`src/rtl/pim_microprog_queue.sv`:
```
// Microprogram load queue: buffers whole programs from the host handshake and unpacks them word by word.
// Optional build macro PIM_MP_ZERO_SKIP_EN: silently skip all-zero command words.
module pim_microprog_queue #(
  parameter int unsigned CMD_BITS   = 64,
  parameter int unsigned PROG_WORDS = 4,
  parameter int unsigned DEPTH      = 4
) (
  input  logic                           clk,
  input  logic                           rst,
  input  logic                           flush,
  input  logic                           mp_valid,
  input  logic [CMD_BITS*PROG_WORDS-1:0] mp_data,
  output logic                           mp_ack,
  output logic                           cmd_valid,
  output logic [CMD_BITS-1:0]            cmd_data,
  output logic                           cmd_last,
  input  logic                           cmd_ready,
  output logic [$clog2(DEPTH+1)-1:0]     count,
  output logic                           full,
  output logic                           empty
);

  localparam int unsigned CW = $clog2(DEPTH + 1);
  localparam int unsigned PW = $clog2(DEPTH);
  localparam int unsigned IW = $clog2(PROG_WORDS);
  localparam int unsigned PB = CMD_BITS * PROG_WORDS;

  typedef enum logic {S_IDLE, S_EMIT} state_t;

  state_t          r_state;
  logic [PB-1:0]   r_mem [DEPTH];
  logic [PW-1:0]   r_wr_ptr;
  logic [PW-1:0]   r_rd_ptr;
  logic [IW-1:0]   r_idx;
  logic [CW-1:0]   r_count;
  logic            r_armed;
  logic            r_mp_ack;
  logic            r_full;
  logic            r_empty;

  logic [PB-1:0]       w_head;
  logic [CMD_BITS-1:0] w_words [PROG_WORDS];
  logic [CMD_BITS-1:0] w_word;
  logic                w_emit;
  logic                w_idx_last;
  logic                w_cmd_valid;
  logic                w_cmd_last;
  logic                w_skip;
  logic                w_adv;
  logic                w_push;
  logic                w_pop;
  logic [CW-1:0]       w_count_nxt;

  // Split the head entry into its command words
  assign w_head = r_mem[r_rd_ptr];
  for (genvar g = 0; g < PROG_WORDS; g++) begin : g_words
    assign w_words[g] = w_head[g*CMD_BITS +: CMD_BITS];
  end

  assign w_word     = w_words[r_idx];
  assign w_emit     = (r_state == S_EMIT);
  assign w_idx_last = (r_idx == IW'(PROG_WORDS - 1));

`ifdef PIM_MP_ZERO_SKIP_EN
  logic w_word_zero;
  logic w_later_nz;

  // A non-zero word is last when every higher-indexed word of the entry is zero
  always_comb begin
    w_later_nz = 1'b0;
    for (int i = 0; i < PROG_WORDS; i++) begin
      if ((IW'(i) > r_idx) && (w_words[i] != '0)) w_later_nz = 1'b1;
    end
  end

  assign w_word_zero = (w_word == '0);
  assign w_cmd_valid = w_emit & ~w_word_zero;
  assign w_cmd_last  = ~w_later_nz;
  assign w_skip      = w_emit & w_word_zero;
`else
  assign w_cmd_valid = w_emit;
  assign w_cmd_last  = w_idx_last;
  assign w_skip      = 1'b0;
`endif

  assign w_adv  = (w_cmd_valid & cmd_ready) | w_skip;
  assign w_pop  = w_adv & w_idx_last;
  // Registered full: a same-cycle pop never makes room for a push
  assign w_push = mp_valid & r_armed & ~r_full & ~flush;

  always_comb begin
    w_count_nxt = r_count;
    if (w_push && !w_pop)      w_count_nxt = r_count + CW'(1);
    else if (!w_push && w_pop) w_count_nxt = r_count - CW'(1);
  end

  always_ff @(posedge clk) begin
    if (rst) begin
      r_state  <= S_IDLE;
      r_wr_ptr <= '0;
      r_rd_ptr <= '0;
      r_idx    <= '0;
      r_count  <= '0;
      r_armed  <= 1'b1;
      r_mp_ack <= 1'b0;
      r_full   <= 1'b0;
      r_empty  <= 1'b1;
    end else begin
      r_mp_ack <= w_push;
      if (!mp_valid)   r_armed <= 1'b1;
      else if (w_push) r_armed <= 1'b0;

      if (flush) begin
        r_state  <= S_IDLE;
        r_wr_ptr <= '0;
        r_rd_ptr <= '0;
        r_idx    <= '0;
        r_count  <= '0;
        r_full   <= 1'b0;
        r_empty  <= 1'b1;
      end else begin
        if (w_push) r_wr_ptr <= r_wr_ptr + PW'(1);
        if (w_pop)  r_rd_ptr <= r_rd_ptr + PW'(1);
        if (w_adv)  r_idx    <= w_idx_last ? '0 : r_idx + IW'(1);
        r_count <= w_count_nxt;
        r_full  <= (w_count_nxt == CW'(DEPTH));
        r_empty <= (w_count_nxt == '0);
        r_state <= (w_count_nxt != '0) ? S_EMIT : S_IDLE;
      end
    end
  end

  // Entry storage needs no reset; occupancy is tracked by count
  always_ff @(posedge clk) begin
    if (!rst && w_push) r_mem[r_wr_ptr] <= mp_data;
  end

  assign mp_ack    = r_mp_ack;
  assign cmd_valid = w_cmd_valid;
  assign cmd_data  = w_word;
  assign cmd_last  = w_cmd_valid & w_cmd_last;
  assign count     = r_count;
  assign full      = r_full;
  assign empty     = r_empty;

endmodule

```
`config.mk`:
```
export PLATFORM = ihp-sg13g2
export DESIGN_NAME = pim_microprog_queue
export DESIGN_NICKNAME = d
export VERILOG_FILES = /design/src/rtl/pim_microprog_queue.sv
export SDC_FILE = /design/constraint.sdc
export NUM_CORES = 1
export LEC_CHECK = 0
export CORE_ASPECT_RATIO = 1.2
export CORE_MARGIN = 20
export CORE_UTILIZATION = 66
export DETAILED_ROUTE_END_ITERATION = 10
export DONT_BUFFER_PORTS = 1
export HOLD_SLACK_MARGIN = 0.08
export PLACE_DENSITY_LB_ADDON = 0.08
export SLEW_MARGIN = 20
export SYNTH_ARGS = -nofsm -noshare
export SYNTH_HDL_FRONTEND = slang
export SYNTH_SLANG_ARGS = --single-unit
```
`constraint.sdc`:
```
create_clock -name clk -period 1.61 [get_ports clk]
set_input_delay 0 -clock clk [delete_from_list [all_inputs] [get_ports clk]]
set_output_delay 0 -clock clk [all_outputs]
set_load 0.01 [all_outputs]
```
==> results.txt, run 1 <==
The final-report hold violation count came out at 0. The number of CTS-inserted buffers came out at 179. The total of max-cap violations came out at 0.

For this run, the total global-route usage over all layers was measured as 0.133. The maximum buffer depth of the clock tree is 4. The filler cells instantiated in the layout total 3540. The CTS clock-pin slew for the worst setup and hold paths is 20 ps.

Dividing the final minimum period by the clock period gives 0.974. The post-placement cell count is 4014. The fraction of post-synthesis cell area in the top cell type by area came out at 0.594. The number of global-route vias before repair came out at 30900.

The library cell contributing the largest single delay on the critical path is sg13g2_mux4_1. Walking the worst path, the cells encountered are buf_16, buf_16, buf_16, buf_2, mux4_1, a22oi_1, nand2_2. The most area-hungry cell type in the Yosys netlist is sg13g2_dfrbpq_1. Broken down by cell family, the worst path's largest delay share belongs to buffers and inverters. Setup slack on the critical path of the routed design comes to 42.3 ps. The stage delay of the slowest cell on the critical path is 270 ps. The post-synthesis average cell area is 30.5 um2.

The floorplan die width came out at 369 um. The maximum resistive drop on vdd came out at 13000 uV. Data on the critical path arrives at its endpoint at 1570 ps. The clock net sink count came out at 1040. Detailed routing inserted a total of 28800 vias.

Of all nets on the critical path, the largest fanout is 8. The worst setup path is launched from a register. The number of top-level design ports is 333. The initial core utilization is 0.670. Summing every instance area after synthesis gives 0.0858 mm2.

The count of input and output buffers is 0. The floorplan has 103 rows. The worst path required time came out at 1610 ps. Setup repair after global routing could not meet its margin everywhere. After synthesis, the cell types taking the most area are sg13g2_dfrbpq_1, sg13g2_mux2_1, sg13g2_mux4_1.

The synthesis warning total is 1. The leakage dissipation is 2260 nW. The root buffer cell is sg13g2_buf_16. The number of standard cells after synthesis is 2809. The final critical delay including setup and external delays is 1570 ps. Among all flip-flop cells after synthesis, the most frequent one is sg13g2_dfrbpq_1. In this run the worst hold path is classified as primary input to register. In this run, the number of DRC markers left after iteration 0 of detailed routing was 1735. The number of tap instances came out at 0. In the final design database the tool counted 4816 nets. Entering global routing, the biggest net connects 17 pins. The die footprint came out at 0.161 mm2.

The worst hold margin came out at 149 ps. The area growth from synthesis to layout came out at 26.6%. After synthesis the netlist holds a flip-flop and latch count of 1040.

The total area of sequential cells came out at 0.0510 mm2. The pre-CTS worst setup slack is -12.6 ps. The first-pass iteration count of the detailed router came out at 5. Dividing total power by cell area gives a power density of 631 mW/mm2. The sequential element share of the synthesized area is 0.594. The first-pass GRT wire length is 249 mm. The buffering stage count on the worst path with inverters included is 4. The routed design has 175 mm of wire. The number of max-fanout violations in the final report is 1.

The via density per instance came out at 6.33. The number of H-tree levels is 5. The average routed wire per standard cell is 38.4 um.

The clock reaches the later pin of the worst-skew pair after 410 ps. Summed over all layers, the global routing overflow is 0. The run finished, with violations left. The measured slew at the worst slew-check pin is 352 ps. The number of antenna violations at the first check in global routing came to 4.

TritonCTS built the clock tree. The number of pins with negative max-slew slack in the final report is 0. The post-route antenna net violation count is 0.

The multi-input combinational cells in the finished layout cover a total of 0.0311 mm2. The total setup violations reported at the end of the flow is 0. The core region area is 0.128 mm2. The worst-case clock skew came out at 24.4 ps. The share of layout cells above drive strength 1 came out at 0.108. The count of non-filler cells in the finished layout is 4556. The routability congestion estimate is 0.523. STA classifies the critical path endpoint as an output pin. The checks that failed: max-fanout violations. The number of remaining DRC errors came out at 0. The detailed placer's ending HPWL is 123 mm.

The worst setup path is of the register to output pin kind. The highest attainable clock frequency is 638 MHz. The worst max-slew margin expressed relative to the limit came out at 0.860.

The number of distinct library cells after synthesis is 35. Among the stages of the critical path, the cell type that occurs most often is sg13g2_buf_16. Measured along the y axis, the die boundary spans 435 um.
-- layout by cell type (no fill, tap or decap), types with 3 or more instances in the layout --
master | synthesis | layout
sg13g2_mux4_1 | 256 | 256
sg13g2_dfrbpq_1 | 1040 | 1038
sg13g2_buf_16 | 23 | 202
sg13g2_dlygate4sd3_1 | 0 | 332
sg13g2_nand2_1 | 67 | 15
sg13g2_xor2_1 | 5 | 5
sg13g2_nor2_2 | 1 | 3
sg13g2_nor3_1 | 4 | 4
sg13g2_tiehi | 1 | 1040
sg13g2_nand4_1 | 4 | 4
sg13g2_buf_4 | 25 | 54
sg13g2_buf_1 | 67 | 168
sg13g2_nor2b_2 | 1 | 3
sg13g2_a22oi_1 | 130 | 130
sg13g2_buf_2 | 33 | 116
sg13g2_nor2_1 | 19 | 17
sg13g2_inv_1 | 4 | 4
sg13g2_nand3_1 | 6 | 6
sg13g2_buf_8 | 70 | 53
sg13g2_and2_1 | 5 | 4
sg13g2_mux2_1 | 1027 | 1027
sg13g2_nand2_2 | 0 | 52
-- area by class of cell --
cell class,count,area share
timing repair buffer,744,0.0984
multi-input combinational,1545,0.287
sequential,1040,0.469
clock buffer,181,0.0756
antenna,1,0.0000501
inverter,5,0.000267
tie,1040,0.0695
-- registers in the layout, summed over array words and instances, names as in the netlist, 2 cells and up, named ones only --
| register | flops |
|---|---|
| r_mem | 1024 |
| r_wr_ptr | 2 |
| count | 3 |
| r_idx | 2 |
| r_rd_ptr | 2 |
-- final timing paths --
kind,start,endpoint,slack [ps],cells after the start
setup reg to reg,full,r_mem[1][184],150,8
setup / recovery,register,cmd_data[40],40,7
hold / removal,mp_data[9],r_mem[2][9],150,2
hold reg to reg,r_mem[2][189],r_mem[2][189],310,1
-- cells in the mapped netlist (4+ instances only) --
| cell type | instances |
|---|---|
| sg13g2_and2_1 | 5 |
| sg13g2_mux4_1 | 256 |
| sg13g2_nand2_1 | 67 |
| sg13g2_dfrbpq_1 | 1040 |
| sg13g2_a22oi_1 | 130 |
| sg13g2_inv_1 | 4 |
| sg13g2_buf_4 | 25 |
| sg13g2_nand3_1 | 6 |
| sg13g2_nor2_1 | 19 |
| sg13g2_buf_8 | 70 |
| sg13g2_buf_16 | 23 |
| sg13g2_buf_2 | 33 |
| sg13g2_buf_1 | 67 |
| sg13g2_nand4_1 | 4 |
| sg13g2_nor3_1 | 4 |
| sg13g2_xor2_1 | 5 |
| sg13g2_mux2_1 | 1027 |
-- cell families (layout without fill, tap and decap cells) --
logic type	Yosys count	after routing	synth area share
muxes	1283	1283	0.331
AOI/OAI and AO/OA	138	138	0.0175
DFF	1040	1040	0.594
other	1	1041	0.0000846
buffers and inverters	223	930	0.0451
xor gates and xnor gates	6	6	0.00102
and+or+nand+nor	118	118	0.0111
-- power by group --
part           internal (W)  switching (W)
registers            0.0382       0.000990
clock network        0.0164        0.00795
logic               0.00299        0.00195
-- layer usage --
metal   routed length [um]  up-vias  global-route usage
Metal1                   -    14200                   -
Metal2              101000    14000               0.348
Metal3               69100      665               0.195
Metal4                4920       10             0.00327
Metal5                  73        -                   0
-- stage by stage --
step	area [um2]	total power, W	setup TNS [ps]	util
final	109000	0.0685	0	0.848
after global routing	109000	0.0699	-909	0.848
after CTS	106000	0.0680	0	0.831
after detailed placement	93300	0.0433	-32.6	0.728
after global placement	93200	0.0431	0	0.728
after floorplan	93300	0.0423	0	-
-- what timing repair did --
| action | in CTS | in global routing |
|---|---|---|
| pin swaps | 12 | 43 |
| resized for setup | 123 | 105 |
| hold buffers | 263 | 69 |
| hold endpoints to repair | 1040 | 191 |
| setup buffers | 1 | 27 |
| setup endpoints to repair | 72 | 148 |
Power figures use the tool's default switching activity.
==> run 2: changes to the inputs <==
PLACE_DENSITY_LB_ADDON = 0.1   (was 0.08)
==> run 2 against run 1 <==
Routed wire length decreased by 4.4%. Total power is 0.39% lower. Sequential share of layout area increased by 0.67 points. Register-to-register slack worse by 50 ps. Count of clock-buffer cells in the layout is the same. Largest cell class unchanged. Utilization fell by 1.2 points. The flow still finishes with violations (max-fanout violations). Critical path depth stayed put. Worst setup slack gained 23 ps. Critical path type unchanged. Cell count decreased by 2.0%. Global-route usage hardly changed.
==> results.txt, run 2 (same netlist as run 1, synthesis figures left out) <==
The library cell used most frequently in the layout, excluding fill and tap cells, is sg13g2_tiehi. TritonCTS built the clock tree. Setup repair after global routing could not meet its margin everywhere. The total congestion overflow came out at 0 (unchanged).

The largest net degree at the start of global routing came to 17 (unchanged). The startpoint kind of the worst setup timing path is a register. The maximum resistive drop on vdd is 17700 uV (+36%). The total of fill cells in the finished design came out at 3682 (+4.0%).

The height of the die is 435 um (unchanged). The CTS clock-pin slew for the worst setup and hold paths is 20 ps (about the same). The total wire length came to 167 mm (-4.4%).

The total of max-cap violations came out at 0 (unchanged). The number of flip-flops under the largest register name came to 1024 (unchanged). The worst hold margin is 145 ps (-4.22 ps). The average routed wire per standard cell is 37.5 um (-2.4%). The sum of negative setup slack is 0 ps (unchanged). The total routed wire length on the Metal2 layer is 95.5 mm (-5.4%). STA classifies the critical path endpoint as an output pin.

The number of H-tree levels is 5 (unchanged). The first-pass iteration count of the detailed router came out at 5 (unchanged). The number of CTS-inserted buffers is 179 (unchanged). The share of layout cells above drive strength 1 is 0.110 (+0.00284). The total setup violations reported at the end of the flow came out at 0 (unchanged). The detailed placer's ending HPWL is 123 mm (-0.13%).

The number of remaining DRC errors is 0 (unchanged). In this run the clock root is driven by a sg13g2_buf_16. The run finished, with violations left. The number of max-fanout violations in the final report came out at 1 (unchanged).

The worst-skew pair later-pin latency came to 400 ps (about the same). The worst-case clock skew came out at 11.0 ps (-13.4 ps). The die footprint was 0.161 mm2 (unchanged). The leakage dissipation is 2320 nW (+2.4%). The areal power density over the cells came to 637 mW/mm2 (+1.0%). The routability congestion estimate came out at 0.523 (about the same). The count of input and output buffers is 0 (unchanged). The maximum fanout encountered on the critical timing path is 8 (unchanged). The number of global-route vias before repair came out at 31100 (+0.52%). The final clock period utilization by the worst path came to 0.959 (-0.0144). The number of pins with negative max-slew slack in the final report is 0 (unchanged).

The clock net sink count is 1040 (unchanged). The total length of routed Metal4 wires came out at 3.56 mm (-28%). The number of DRC markers in iteration 0 came out at 1479 (-15%). The initial core utilization is 0.670 (unchanged). The post-route antenna net violation count came to 0 (unchanged).

The Metal3 routed wirelength is 68.3 mm (-1.2%). The path class of the tightest hold or removal check is primary input to register. The area occupied by multi-input gates came to 0.0311 mm2 (about the same). The number of top-level design ports came out at 333 (unchanged). The area growth from synthesis to layout came out at 24.8%.

The worst path required time came out at 1610 ps (about the same). The number of nets in the layout came out at 4726 (-1.9%). The core region area came out at 0.128 mm2 (unchanged).

The utilization after layout is 0.836 (-0.0119). Leaving out fill and tap cells, the most frequent cells in the layout are sg13g2_tiehi, sg13g2_dfrbpq_1, sg13g2_mux2_1. The floorplan die width is 369 um (unchanged). The endpoint arrival time on the critical path is 1540 ps (-30 ps).

The placement row count was 103 (unchanged). The critical path is of the register to output pin type. The checks that failed: max-fanout violations.

The final-report hold violation count came out at 0 (unchanged). The via density per instance came out at 6.31 (-0.30%). The final critical delay including setup and external delays came out at 1540 ps (-23.2 ps). The via count of the routed design is 28200 (-2.3%). The total global-route track usage was 0.132 (-0.000326). The largest register by flop count is r_mem. The highest attainable clock frequency came out at 647 MHz (+1.5%).

The number of tap instances is 0 (unchanged). The measured slew at the worst slew-check pin is 332 ps (-20.2 ps). The maximum buffer depth of the clock tree is 4 (unchanged). The total area of sequential cells came out at 0.0510 mm2 (about the same). The number of antenna violations at the first check in global routing is 2 (-2).

The total inserted antenna cells is 0 (-1). The worst max-slew margin expressed relative to the limit came to 0.868 (+0.00804). The first-pass GRT wire length is 249 mm (about the same).
[run 2: cell count changes in the layout (fill, tap and decap cells not counted), sizes merged]
cell | previous run | this run
dlygate4sd3 | 332 | 267
buf | 593 | 568
antennanp | 1 | 0
[run 2: critical path, stage by stage, from the launching register on]
cell             delay (ps)
sg13g2_dfrbpq_2         200
sg13g2_buf_8            110
sg13g2_buf_16            90
sg13g2_buf_8            100
sg13g2_buf_2            110
sg13g2_mux4_1           240
sg13g2_a22oi_1          160
sg13g2_nand2_2          120
[run 2: what timing repair did]
item,in CTS,in global routing
endpoints found under the hold margin,1040,1
setup endpoints to repair,82,127
pin swaps,12,35
setup buffers,3,2
hold buffers,266,1
gates resized for setup,123,92
[run 2: final cells by class]
| cell class | count | area share |
|---|---|---|
| Inverter | 5 | 0.000271 |
| Timing Repair Buffer | 654 | 0.0857 |
| Sequential cell | 1040 | 0.476 |
| Clock buffer | 181 | 0.0767 |
| Tie cell | 1040 | 0.0705 |
| Multi-Input combinational cell | 1545 | 0.291 |
[run 2: final timing paths]
| kind | startpoint | to | slack [ps] | cells after the start |
|---|---|---|---|---|
| max reg2reg | full | r_mem[2][53] | 100 | 7 |
| min | mp_data[59] | r_mem[3][59] | 140 | 2 |
| min reg2reg | r_mem[1][248] | r_mem[1][248] | 310 | 1 |
| max | register | cmd_data[56] | 70 | 7 |
[run 2: where the power goes]
group | total [W] | internal, W | switching (W)
clock | 0.0242 | 0.0164 | 0.00789
combinational | 0.00477 | 0.00290 | 0.00187
sequential | 0.0392 | 0.0382 | 0.000951
[run 2: metal layers]
metal / vias up / part of all wire / track usage
Metal5: - / 0.00023 / 0
Metal4: 6 / 0.021 / 0.00222
Metal3: 537 / 0.41 / 0.196
Metal2: 13600 / 0.57 / 0.346
Metal1: 14000 / - / -
[run 2: per-stage QoR]
stage,std cells,setup WS [ps],area [um2],total power [W]
global placement,4010,91.2,93300,0.0431
CTS,4462,0.0364,106000,0.0680
global route,4465,-58.8,107000,0.0696
detailed placement,4012,-43.9,93300,0.0433
floorplan,3848,462,93300,0.0423
finish,4465,65.4,107000,0.0682
==> run 3: changes to the inputs <==
CELL_PAD_IN_SITES_DETAIL_PLACEMENT = 1   (was not set)
CELL_PAD_IN_SITES_GLOBAL_PLACEMENT = 2   (was not set)
CORE_UTILIZATION = 53   (was 66)
==> run 3 against run 2 <==
The flow still finishes with violations (max-fanout violations). Via count shrank 0.29%. Maximum frequency is 1.8% lower. Critical path type unchanged. Largest power group unchanged. First-iteration DRC count down 23%. Highest routed layer is now Metal4.
==> results.txt, run 3 (same netlist as run 1, synthesis figures left out) <==
The maximum buffer depth of the clock tree came to 4 (unchanged). The maximum fanout encountered on the critical timing path came out at 7 (-1). The measured slew at the worst slew-check pin was 339 ps (+6.99 ps). The logic depth of the worst register-to-register path came out at 8 (+1). The critical path goes through buf_16, buf_16, buf_16, buf_1, buf_8, mux4_1, a22oi_1, nand2_2. The worst-case hold path end point is count[0].

The number of top-level design ports is 333 (unchanged). The CTS clock-pin slew for the worst setup and hold paths came out at 20 ps (about the same). The start point of the worst hold path is rst. The number of max-fanout violations in the final report was 1 (unchanged).

The total global-route track usage is 0.115 (-0.0169). The first-pass iteration count of the detailed router came to 4 (-1). The height of the die is 481 um (+11%). The die footprint is 0.196 mm2 (+22%). The total routed wire length on the Metal2 layer came out at 103 mm (+8.3%).

The number of tap instances is 0 (unchanged). The number of DRC markers in iteration 0 is 1143 (-23%). The number of global-route vias before repair came to 31800 (+2.2%). The post-route total power came out at 0.0684 W (+0.27%).

The critical setup path kind is register to output pin. The via count of the routed design is 28100 (-0.29%). The worst path required time is 1610 ps (about the same).

The count of input and output buffers came out at 0 (unchanged). In this run the clock root is driven by a sg13g2_buf_16. Setup repair after global routing could not meet its margin everywhere. The endpoint arrival time on the critical path came out at 1570 ps (+30 ps). The stage delay of the slowest cell on the critical path came out at 260 ps (+20 ps). The final-report hold violation count was 0 (unchanged). The largest net degree at the start of global routing is 17 (unchanged). The number of CTS-inserted buffers is 179 (unchanged).

The maximum resistive drop on vdd is 31900 uV (+81%). The setup slack after layout is 36.5 ps (-28.9 ps). The areal power density over the cells came to 627 mW/mm2 (-1.5%). The total area of sequential cells is 0.0510 mm2 (about the same). The number of flip-flops under the largest register name came to 1024 (unchanged). The pre-CTS worst setup slack was -334 ps (-290 ps). The total of fill cells in the finished design is 7889 (+110%). The worst register-to-register path begins at full. The total congestion overflow came out at 0 (unchanged). The flow ran to the end, but the final reports show violations. The initial core utilization came out at 0.538 (-0.132). The most common cell after layout, fill and taps aside is sg13g2_tiehi. The Metal3 routed wirelength is 71.7 mm (+5.1%).

The number of H-tree levels came to 5 (unchanged). The first-pass GRT wire length was 262 mm (+5.2%). The count of cells along the worst hold path was 3 (+1). The total wire length came to 177 mm (+6.0%).

The path class of the tightest hold or removal check is primary input to register. The placed cell area is 0.0934 mm2 (+0.16%). In the layout the commonest cells are sg13g2_tiehi, sg13g2_dfrbpq_1, sg13g2_mux2_1.

The total setup violations reported at the end of the flow came out at 0 (unchanged). The number of nets in the layout came out at 4808 (+1.7%). The post-route antenna net violation count came out at 0 (unchanged). The final instance area came to 0.109 mm2 (+1.8%). The placement row count is 115 (+12%). The slowest stage of the critical path is the sg13g2_mux4_1 cell. The endpoint of the most critical register-to-register path is r_mem[0][16].

The via density per instance came out at 6.18 (-2.1%). The minimum setup slack among reg-to-reg paths came out at 110 ps (about the same). The share of layout cells above drive strength 1 came out at 0.121 (+0.0103). The clock net sink count came out at 1040 (unchanged).

The final reports fail on max-fanout violations. The routability congestion estimate is 0.513 (-2.0%). The total of max-cap violations came to 0 (unchanged). The total inserted antenna cells is 0 (unchanged). The floorplan die width was 407 um (+10%). The leakage dissipation came out at 3690 nW (+59%). The core region area came to 0.159 mm2 (+25%). The worst-case clock skew is 10.1 ps (-0.890 ps). The total length of routed Metal4 wires came out at 2.23 mm (-37%).

The average routed wire per standard cell came out at 39.0 um (+4.1%). The area growth from synthesis to layout is 27.1%. The number of pins with negative max-slew slack in the final report came out at 0 (unchanged). The detailed placer's ending HPWL is 131 mm (+7.3%). STA classifies the critical path endpoint as an output pin.

The highest attainable clock frequency is 636 MHz (-1.8%). In this design, the critical path's most frequently occurring cell is sg13g2_buf_16. The final critical delay including setup and external delays is 1570 ps (+28.9 ps).

The number of remaining DRC errors was 0 (unchanged). The number of antenna violations at the first check in global routing is 1 (-1). The worst max-slew margin expressed relative to the limit is 0.865 (-0.00279). The startpoint kind of the worst setup timing path is a register. The area occupied by multi-input gates came out at 0.0312 mm2 (+0.16%). r_mem holds more flip-flops than any other register. The worst-skew pair later-pin latency is 410 ps (about the same). The final clock period utilization by the worst path was 0.977 (+0.0180). TritonCTS built the clock tree.
[run 3: changes by cell type in the layout (fill, tap and decap cells not counted), moves of 2 or more]
cell	previous run	this run
sg13g2_nand2_1	20	7
sg13g2_buf_2	111	123
sg13g2_buf_1	134	140
sg13g2_buf_8	65	72
sg13g2_buf_4	71	69
sg13g2_dfrbpq_2	1	4
sg13g2_dlygate4sd3_1	267	302
sg13g2_dfrbpq_1	1039	1036
sg13g2_nand2_2	47	60
sg13g2_buf_16	187	210
[run 3: metal layers]
metal	vias up	track usage	share of wire
Metal4	0	0.00146	0.013
Metal2	13600	0.305	0.58
Metal3	272	0.169	0.40
Metal5	-	0	0
Metal1	14200	-	-
[run 3: how the worst max path moves through the flow]
stage | from | endpoint | slack (ps) | cells after the start
6_report | register | cmd_data[37] | 40 | 8
5_1_grt | register | cmd_data[47] | -140 | 7
4_1_cts | register | cmd_data[28] | -130 | 9
3_5_place_dp | full | r_mem[3][26] | -330 | 9
3_3_place_gp | full | r_mem[3][239] | 110 | 7
2_1_floorplan | full | r_mem[0][100] | 460 | 8
[run 3: final cells by class]
cell class	count	share of cell area
Multi-Input combinational cell	1545	0.286
Tie cell	1040	0.0692
Clock buffer	181	0.0753
Timing Repair Buffer	736	0.102
Sequential cell	1040	0.467
Inverter	5	0.000266
[run 3: stage by stage]
step	TNS, ps	std cells	util	hold WS (ps)
finish	0	4547	0.684	132
floorplan	0	3848	-	112
global route	-2630	4547	0.684	81.3
global placement	0	4014	0.586	131
CTS	-8030	4524	0.679	80.0
detailed placement	-8520	4017	0.586	132
[run 3: repair_timing]
action | 4_1_cts | 5_1_grt
setup buffers | 27 | 28
endpoints found under the setup margin | 110 | 678
endpoints found under the hold margin | 1040 | 4
resized for setup | 224 | 87
pin swaps | 66 | 83
hold buffers | 300 | 3
[run 3: power breakdown]
| group | internal [W] | switching (W) | total [W] |
|---|---|---|---|
| clock network | 0.0164 | 0.00794 | 0.0243 |
| logic | 0.00300 | 0.00194 | 0.00494 |
| registers | 0.0382 | 0.000919 | 0.0392 |
[run 3: critical path, delay by kind of cell, from the launching register on]
kind | cells | cell delay (ps)
buffers and inverters | 5 | 440
AND/OR/NAND/NOR | 1 | 120
multiplexers | 1 | 260
AO/OA/AOI/OAI | 1 | 130
flip-flops | 1 | 220
